===== src/rtl/dmem_access_ctrl.sv =====
// Data-memory bus initiator: takes one load/store at a time from the pipeline,
// sequences the memory strobes and returns a single-cycle response that also
// tells the pipeline whether the access hit the memory-mapped switch/LED word.
//
// state | meaning
// ------+----------------------------------------------------------
// IDLE  | bus quiet, ready for a request
// WRITE | memWr strobe cycle (exactly one cycle)
// READ  | memRd held for RD_LATENCY cycles, datard captured at end
// RESP  | rsp_valid pulse, then back to IDLE
module dmem_access_ctrl #(
    parameter int                 ADDR_W     = 13,
    parameter int                 DATA_W     = 64,
    parameter int                 RD_LATENCY = 1,   // 1..15
    parameter logic [ADDR_W-1:0]  IO_ADDR    = 13'h100
) (
    input  logic              clk,
    input  logic              rst,
    input  logic              req_valid,
    output logic              req_ready,
    input  logic              req_wr,
    input  logic [ADDR_W-1:0] req_addr,
    input  logic [DATA_W-1:0] req_wdata,
    output logic              rsp_valid,
    output logic [DATA_W-1:0] rsp_rdata,
    output logic              rsp_io,
    output logic [ADDR_W-1:0] Addres,
    output logic              memWr,
    output logic              memRd,
    output logic [DATA_W-1:0] datawr,
    input  logic [DATA_W-1:0] datard
);

    localparam logic [1:0] IDLE  = 2'd0;
    localparam logic [1:0] WRITE = 2'd1;
    localparam logic [1:0] READ  = 2'd2;
    localparam logic [1:0] RESP  = 2'd3;

    // Index of the final READ cycle; the counter runs 0..LAST_RD.
    localparam logic [3:0] LAST_RD = 4'(RD_LATENCY - 1);

    logic [1:0] state;
    logic [3:0] lat_cnt;
    logic       io_q;

    // Acceptance only in IDLE and never while reset is held.
    assign req_ready = (state == IDLE) & ~rst;

    // Sequencer: all bus and response outputs are registered here.
    always_ff @(posedge clk) begin
        if (rst) begin
            state     <= IDLE;
            lat_cnt   <= 4'd0;
            io_q      <= 1'b0;
            Addres    <= '0;
            memWr     <= 1'b0;
            memRd     <= 1'b0;
            datawr    <= '0;
            rsp_valid <= 1'b0;
            rsp_rdata <= '0;
            rsp_io    <= 1'b0;
        end else begin
            case (state)
                IDLE: begin
                    memWr     <= 1'b0;
                    memRd     <= 1'b0;
                    Addres    <= '0;
                    datawr    <= '0;
                    rsp_valid <= 1'b0;
                    rsp_io    <= 1'b0;
                    if (req_valid) begin
                        // Address and data go straight into the bus registers,
                        // so later req_* changes cannot disturb the access.
                        io_q   <= (req_addr == IO_ADDR);
                        Addres <= req_addr;
                        if (req_wr) begin
                            datawr <= req_wdata;
                            memWr  <= 1'b1;
                            state  <= WRITE;
                        end else begin
                            memRd   <= 1'b1;
                            lat_cnt <= 4'd0;
                            state   <= READ;
                        end
                    end
                end
                WRITE: begin
                    memWr     <= 1'b0;
                    Addres    <= '0;
                    datawr    <= '0;
                    rsp_valid <= 1'b1;
                    rsp_io    <= io_q;
                    state     <= RESP;
                end
                READ: begin
                    if (lat_cnt == LAST_RD) begin
                        memRd     <= 1'b0;
                        Addres    <= '0;
                        rsp_rdata <= datard;
                        rsp_valid <= 1'b1;
                        rsp_io    <= io_q;
                        state     <= RESP;
                    end else begin
                        lat_cnt <= lat_cnt + 4'd1;
                    end
                end
                RESP: begin
                    rsp_valid <= 1'b0;
                    rsp_io    <= 1'b0;
                    state     <= IDLE;
                end
                default: begin
                    state <= IDLE;
                end
            endcase
        end
    end

endmodule


===== config.mk =====
export PLATFORM = asap7
export DESIGN_NAME = dmem_access_ctrl
export DESIGN_NICKNAME = d
export VERILOG_FILES = /design/src/rtl/dmem_access_ctrl.sv
export SDC_FILE = /design/constraint.sdc
export NUM_CORES = 1
export LEC_CHECK = 0
export ABC_AREA = 1
export BUFFER_PORTS_ARGS = -buffer_cell BUFx2_ASAP7_75t_R
export CAP_MARGIN = 20
export CORE_AREA = 1 1 17.2 17.4
export CORNER = TC
export CTS_CLUSTER_SIZE = 8
export DETAILED_ROUTE_END_ITERATION = 10
export DIE_AREA = 0 0 18.2 18.4
export PLACE_DENSITY = 0.66
export SYNTH_ARGS = -nofsm -noshare
export SYNTH_HDL_FRONTEND = slang
export SYNTH_SLANG_ARGS = --single-unit

===== constraint.sdc =====
# times in ps, capacitances in fF
create_clock -name clk -period 240 [get_ports clk]
set_input_delay 48 -clock clk [delete_from_list [all_inputs] [get_ports clk]]
set_output_delay 48 -clock clk [all_outputs]
set_load 2 [all_outputs]

# Word-level counts from Yosys, hierarchy flattened
# Cells that the tools add are included.
# classes
addsub	1
eq_ne	8
n_mux	25
bitwise_logic	2
reduce_logical	12
# ops
cell	count
2-to-1 mux 64 bit	2
one-hot mux 64 bit (2 select lines)	1
one-hot mux 13 bit (3 select lines)	1
2-to-1 mux 13 bit	2
== test 13 x 9 -> 1 bit, second input constant	1
2-to-1 mux 4 bit	3
AND reduction 2 bit	5
inequality test 2 bit, second input constant	4
one-hot mux 2 bit (4 select lines)	1
one-hot mux 4 bit (2 select lines)	1
2-to-1 mux 1 bit	7
2-to-1 mux 2 bit	3
one-hot mux 1 bit (3 select lines)	2
adder 4 x 1 -> 4 bit, second input constant	1
== test 2 bit, second input constant	2
logical NOT 4 bit	1
one-hot mux 1 bit (2 select lines)	2
AND reduction 4 bit	1
nonzero test 2 bit	2
nonzero test 3 bit	1
== test 2 x 1 -> 1 bit, second input constant	1
logical NOT 2 bit	1
OR reduction 2 bit	1
bitwise AND 1 bit	1
inverter 1 bit	1
# totals
ff_bits	152
input_bits	145
output_inout_bits	146
word_cells	58

# Logic depth before layout (Yosys ltp)
# Gate-level depths: netlist of run 1.
# logic_depth
ltp_word	3
depth_mapped	8
ltp_nobuf	6

# Worst setup path before layout of run 1
# Ideal clock, no wire load.
# synth_timing
kind	reg2out
from	register state[1]
to	output port req_ready
arrival_ps	175.1
t_required_ps	192.0
slack_ps	16.9
path_stages_with_launch	5
path_buffers	3
cell_sequence	DFFHQNx1 -> BUFx3 -> BUFx3 -> BUFx2 -> AND3x1
# synth_between
elab_chain_len	2
# synth_lines
element	line	text
start: declaration	42	logic [1:0] state;
start signal: assignment	52	state <= IDLE;
start signal: assignment	79	state <= WRITE;
start signal: assignment	83	state <= READ;
logical NOT 2 bit	47	assign req_ready = (state == IDLE) & ~rst;
bitwise AND 1 bit	47	
end: declaration	20	output logic req_ready,
# No other way between the ends.

# Worst setup path after layout of run 1
# layout_timing
from	register state[1]
to	register datawr[26]
# layout_between
elab_chain_len	2
elab_cells_between_ends	4
# layout_lines
element	line	text
== test 2 x 1 -> 1 bit / logical NOT 2 bit (equally long branches)	63	case (state)
one-hot mux 64 bit (2 select lines) / nonzero test 2 bit (equally long branches)	n/a	
end signal: assignment	77	datawr <= req_wdata;
end: declaration	30	output logic [DATA_W-1:0] datawr,
# Several ways; a longest one is shown, not always the timed one.
# A chain may end at the register's enable or synchronous reset.

==> impl_metrics.json, run 1 <==
{
  "grt_pass1_vias": 7314,
  "critPathLaunch": "state[1]",
  "synth-simple-area-share": 0.1947,
  "num_vias": 8290,
  "antenna_cells": 0,
  "area_growth_pct": 46.73,
  "min_period_ps": 296.8,
  "finalNetCount": 1452,
  "use_m2": 0.1764,
  "finalMaxSlewViolations": 0,
  "rsz0062_at_grt": "true",
  "worst_slew_pin_slew_ps": 257.0,
  "r2r_cells": 5,
  "nFillCells": 1259,
  "holdWs_ps": 3.420,
  "synth_fa_ha_area_frac": 0,
  "dp_hpwl_um": 1656,
  "cp_max_fo": 78,
  "finalCritPeriodShare": 1.237,
  "mostFrequentLayoutCell": "BUFx2",
  "hold_path_class": "in -> reg",
  "final-seq-area_um2": 44.35,
  "synth-compound-area-share": 0.2338,
  "insertion_delay_ps": 85,
  "finalSetupViolCount": 134,
  "dieArea_um2": 334.9,
  "cts.root.buffer_cell": "BUFx4",
  "power.leakage_nw": 153.9,
  "wire_per_inst_um": 1.760,
  "total_power_w": 0.002164,
  "syn_area_um2": 102.9,
  "drcViolationCount": 0,
  "synthArstFlopShare": 0,
  "worstReg2RegEnd": "datawr[26]",
  "violations": "negative setup slack",
  "setup_tns_ps": -3402,
  "port-buffer-count": 290,
  "hold_viol_final": 0,
  "ys_ff_latch": 152,
  "rows": 60,
  "layout_setup_ws_ps": -56.83,
  "path_clk_slew_ps": 18,
  "drive_gt1_frac": 0.6144,
  "skew_ps": 6.730,
  "yosys.cell_types.count": 28,
  "max_freq_mhz": 3369,
  "drv_cap": 0,
  "synth_comb_area_leader": "compound AO/OA/AOI/OAI gates",
  "core_um2": 261.6,
  "cts_tree": "done",
  "cts_buffer_depth": 2,
  "grtUsagem4": 0.04615,
  "ff2ff_setup_slack_ps": -57,
  "grt_max_degree": 79,
  "grt_pass1_wl_um": 3528,
  "startpoint_type": "register",
  "ant_nets": 0,
  "irDropWorstVdd_uv": 6818,
  "wirelength_um": 2534,
  "cts_max_level": 4,
  "dr.pass1.iters": 3,
  "final_core_util": 0.5771,
  "synthXorXnorAreaFrac": 0,
  "netlist_instances": 795,
  "start_util": 0.3933,
  "syn_nets": 940,
  "crit_path_end_kind": "register",
  "endpoint": "datawr[26]",
  "multiInputGateArea_um2": 45.61,
  "p_per_area_mw_per_mm2": 14330,
  "cp.arrival_ps": 370,
  "place.gp.congestion": 0.5375,
  "grt-ovfl-total": 0,
  "clock_sinks": 152,
  "critical_path_class": "reg -> reg",
  "r2r-start": "state[1]",
  "grt_use_total": 0.08127,
  "ios": 291,
  "drt-initial-drc-count": 87,
  "synth_flop_cell": "DFFHQNx1",
  "critical_path_required_ps": 313,
  "layout_common_cells": "BUFx2 (479), INVx1 (168), DFFHQNx1 (151)",
  "syn_area_per_cell_um2": 0.1294,
  "ys_warn_count": 1,
  "slew_headroom": 0.1970,
  "die-height_um": 18.40,
  "die_w_um": 18.20,
  "yosysSeqAreaShare": 0.4308,
  "via_per_inst": 5.757,
  "busiest_layer": "M2",
  "tritoncts.num_buffers": 17,
  "use_m3": 0.1419,
  "outcome": "complete, but fails checks"
}
[per-stage QoR]
step	setup WS, ps	cell area [um2]	cells
6_report	-56.83	150.9	1440
5_1_grt	-51.16	150.9	1440
4_1_cts	-24.59	137.3	1304
3_5_place_dp	4.778	124.2	1182
3_3_place_gp	6.718	124.2	1182
2_1_floorplan	16.95	102.9	795
[routing by layer]
layer	vias to the layer above	wire [um]
M1	3459	-
M2	4136	900
M3	543	1143
M4	152	343
M5	0	146
M6	0	0
M7	-	0
[Yosys cell counts, drive strengths merged (2+ instances only)]
cell / n / share of area
OA21: 130 / 0.13
NAND2: 27 / 0.024
BUF: 52 / 0.067
OAI21: 2 / 0.0023
NAND3: 5 / 0.0091
OR3: 2 / 0.0017
AND4: 13 / 0.013
AND3: 4 / 0.0034
AND2: 67 / 0.074
AOI21: 85 / 0.096
NOR2: 78 / 0.068
DFFHQN: 152 / 0.43
AO21: 4 / 0.0034
INV: 171 / 0.073
[power breakdown]
| part | internal [W] | switching (W) |
|---|---|---|
| logic | 0.000289 | 0.000255 |
| registers | 0.000845 | 0.0000426 |
| clock network | 0.000376 | 0.000355 |
| total | 0.00151 | 0.000653 |
[flip-flops by register name, indices dropped and copies added, names as in the netlist, 2 cells and up]
| register | flops |
|---|---|
| datawr | 64 |
| rsp_rdata | 64 |
| Addres | 13 |
| lat_cnt | 4 |
| state | 2 |
[cells by family after synthesis]
logic type             after synthesis
AOI/OAI and AO/OA                  223
DFF                                152
and+or+nand+nor                    197
buffers and inverters              223
[worst min-delay path by stage]
stage	from	endpoint	slack, ps	cells after the start
after CTS	datard[55]	rsp_rdata[55]	0.03	3
after floorplan	datard[0]	rsp_rdata[0]	59	1
after detailed placement	memRd	memRd	66	2
after global placement	memRd	memRd	66	2
after global routing	req_addr[11]	Addres[11]	0.005	4
final	req_addr[11]	Addres[11]	3	4
[critical path, stage by stage (launching register included)]
cell	delay, ps
DFFHQNx3	72
BUFx3	25
BUFx6f	20
BUFx24	32
NOR2x1	29
OA21x2	29
[area by class of cell]
type	count	share of cell area
multi-input combinational	420	0.3021
sequential	152	0.2938
timing repair buffer	545	0.2894
inverter	171	0.05003
clock buffer	19	0.02569
tap	120	0.02318
clock inverter	13	0.01574
[repair_timing]
item                       in CTS  in global routing
hold buffers                   88                104
setup endpoints to repair       1                133
pin swaps                       0                  3
setup buffers                   2                 23
resized for setup               7                 67
cloned                          0                  9
hold endpoints to repair       81                104
Note: power is estimated with default switching activity, not from simulation.
==> inputs of run 2 (changes only) <==
--- a/config.mk
+++ b/config.mk
@@ -8,12 +8,14 @@
 export ABC_AREA = 1
 export BUFFER_PORTS_ARGS = -buffer_cell BUFx2_ASAP7_75t_R
 export CAP_MARGIN = 20
-export CORE_AREA = 1 1 17.2 17.4
+export CELL_PAD_IN_SITES_DETAIL_PLACEMENT = 2
+export CELL_PAD_IN_SITES_GLOBAL_PLACEMENT = 2
+export CORE_AREA = 1 1 19.4 19.6
 export CORNER = TC
 export CTS_CLUSTER_SIZE = 8
 export DETAILED_ROUTE_END_ITERATION = 10
-export DIE_AREA = 0 0 18.2 18.4
-export PLACE_DENSITY = 0.66
+export DIE_AREA = 0 0 20.4 20.6
+export PLACE_DENSITY_LB_ADDON = 0.1
 export SYNTH_ARGS = -nofsm -noshare
 export SYNTH_HDL_FRONTEND = slang
 export SYNTH_SLANG_ARGS = --single-unit
==> run 2 against run 1 <==
  * The run still ends with negative setup slack unresolved
  * Setup slack better by 39 ps
  * Register-to-register slack better by 39 ps
  * Utilization is 11 points lower
  * Power grew 4.1%
  * Clock power fell by 3%
  * Cell count grew 2.9%
  * Critical path depth is 5 higher
  * Critical endpoint is now rsp_valid
  * Largest cell class is now buffers
  * Largest power group unchanged
==> impl_metrics.json, run 2 (same netlist as run 1, synthesis figures left out) <==
{
  "outcome": "complete, but fails checks",
  "violations": "negative setup slack",
  "tritoncts.num_buffers": 17,
  "die_w_um": 20.40,
  "dr.pass1.iters": 2,
  "dieArea_um2": 420.2,
  "place.gp.congestion": 0.5363,
  "cts.root.buffer_cell": "BUFx4",
  "place_inst": 1198,
  "cts_buffer_depth": 2,
  "switching_share": 0.2754,
  "insertion_delay_ps": 85,
  "drive_gt1_frac": 0.6070,
  "clkPwrFrac": 0.316,
  "path_clk_slew_ps": 17,
  "crit_path_end_kind": "register",
  "finalMaxSlewViolations": 0,
  "irDropWorstVdd_uv": 4642,
  "dp_hpwl_um": 1964,
  "pwr-share-seq": 0.395,
  "p_comb_frac": 0.289,
  "place_area_um2": 124.8,
  "num_vias": 8673,
  "die-height_um": 20.60,
  "drv_cap": 0,
  "drt-initial-drc-count": 80,
  "finalNetCount": 1482,
  "port-buffer-count": 290,
  "rows": 68,
  "hold_path_class": "in -> reg",
  "finalCritPeriodShare": 1.076,
  "ant_nets": 0,
  "layout_setup_ws_ps": -18.26,
  "grt_pass1_vias": 8532,
  "final-instance-count-excl-fill": 1482,
  "reg.largest.list": "datawr x64, rsp_rdata x64, Addres x13",
  "p_per_area_mw_per_mm2": 14270,
  "skew_ps": 4.722,
  "slew_headroom": 0.5660,
  "worst_slew_pin_slew_ps": 138.9,
  "via_per_inst": 5.852,
  "wire_per_inst_um": 2.236,
  "cp.arrival_ps": 329,
  "cts_tree": "done",
  "mostFrequentLayoutCell": "BUFx2",
  "grt_pass1_wl_um": 4505,
  "p_switching_w": 0.0006200,
  "antenna_cells": 0,
  "critical_path_class": "reg -> reg",
  "cp_max_fo": 7,
  "area_growth_pct": 53.37,
  "nFillCells": 2291,
  "p_int_w": 0.001631,
  "fin_area_um2": 157.8,
  "wirelength_um": 3314,
  "rsz0062_at_grt": "true",
  "core_um2": 337.1,
  "max_freq_mhz": 3872,
  "grt_use_total": 0.08565,
  "ios": 291,
  "grt_max_degree": 72,
  "setup_tns_ps": -599.7,
  "layout_common_cells": "BUFx2 (476), INVx1 (168), DFFHQNx1 (151)",
  "power.leakage_nw": 172.0,
  "clock_sinks": 152,
  "start_util": 0.3052,
  "critical_path_required_ps": 311,
  "min_period_ps": 258.3,
  "finalSetupViolCount": 82,
  "startpoint_type": "register",
  "hold_viol_final": 0,
  "cts_max_level": 4,
  "grt-ovfl-total": 0,
  "drcViolationCount": 0
}
[run 2: layout make-up]
class                           count  area [um2]  area share
Clock buffer                       23       4.753     0.03012
Clock inverter                      5      0.3937    0.002495
Inverter                          171       7.596     0.04814
Multi-Input combinational cell    421       46.17      0.2926
Sequential cell                   152       44.35      0.2811
Tap cell                          136       3.966     0.02513
Timing Repair Buffer              574       50.55      0.3204
[run 2: routing by layer]
| layer | global-route usage | up-vias | share of wire | routed length (um) |
|---|---|---|---|---|
| M1 | - | 3515 | - | - |
| M2 | 0.1723 | 4543 | 0.37 | 1227 |
| M3 | 0.1655 | 443 | 0.48 | 1590 |
| M4 | 0.04483 | 172 | 0.094 | 310 |
| M5 | 0.03882 | 0 | 0.056 | 186 |
| M6 | 0 | 0 | 0 | 0 |
| M7 | 0 | - | 0 | 0 |
[run 2: final timing paths]
check	from	to	slack, ps	depth (start not counted)
worst max-delay path	state[0]	rsp_valid	-18	10
worst min-delay path	req_wdata[29]	datawr[29]	6	3
worst max register to register	state[0]	rsp_valid	-18	10
worst min register to register	rsp_io	rsp_io	67	2
[run 2: through the flow]
| step | hold WS, ps | util | worst slack, ps | total power (W) |
|---|---|---|---|---|
| 2_1_floorplan | 58.84 | - | 16.95 | 0.001239 |
| 3_3_place_gp | 67.12 | 0.3702 | -5.164 | 0.001348 |
| 3_5_place_dp | 68.10 | 0.3702 | -7.133 | 0.001351 |
| 4_1_cts | 0.02202 | 0.4285 | -21.71 | 0.002160 |
| 5_1_grt | -0.3582 | 0.4681 | -30.26 | 0.002320 |
| 6_report | 5.660 | 0.4681 | -18.26 | 0.002252 |
[run 2: worst max-delay path: stages (launching register included)]
cell and delay [ps]:
DFFHQNx1 56, BUFx3 24, BUFx6f 17, INVx4 7
NOR2x2 13, BUFx3 20, BUFx6f 16, OAI21x1 28
BUFx3 31, NOR2x1 9, OA21x2 21
[run 2: what timing repair did]
item,4_1_cts,5_1_grt
gates resized for setup,33,101
gates cloned,15,9
hold buffers,120,72
pin swaps,2,23
endpoints found under the hold margin,90,72
setup buffers,19,27
endpoints found under the setup margin,121,145
[run 2: power groups by stage]
stage	clock network, W	logic (W)	registers (W)
finish	0.000712	0.000650	0.000890
global route	0.000748	0.000679	0.000892
CTS	0.000727	0.000544	0.000889
detailed placement	0	0.000434	0.000917
global placement	0	0.000432	0.000916
floorplan	0	0.000330	0.000909
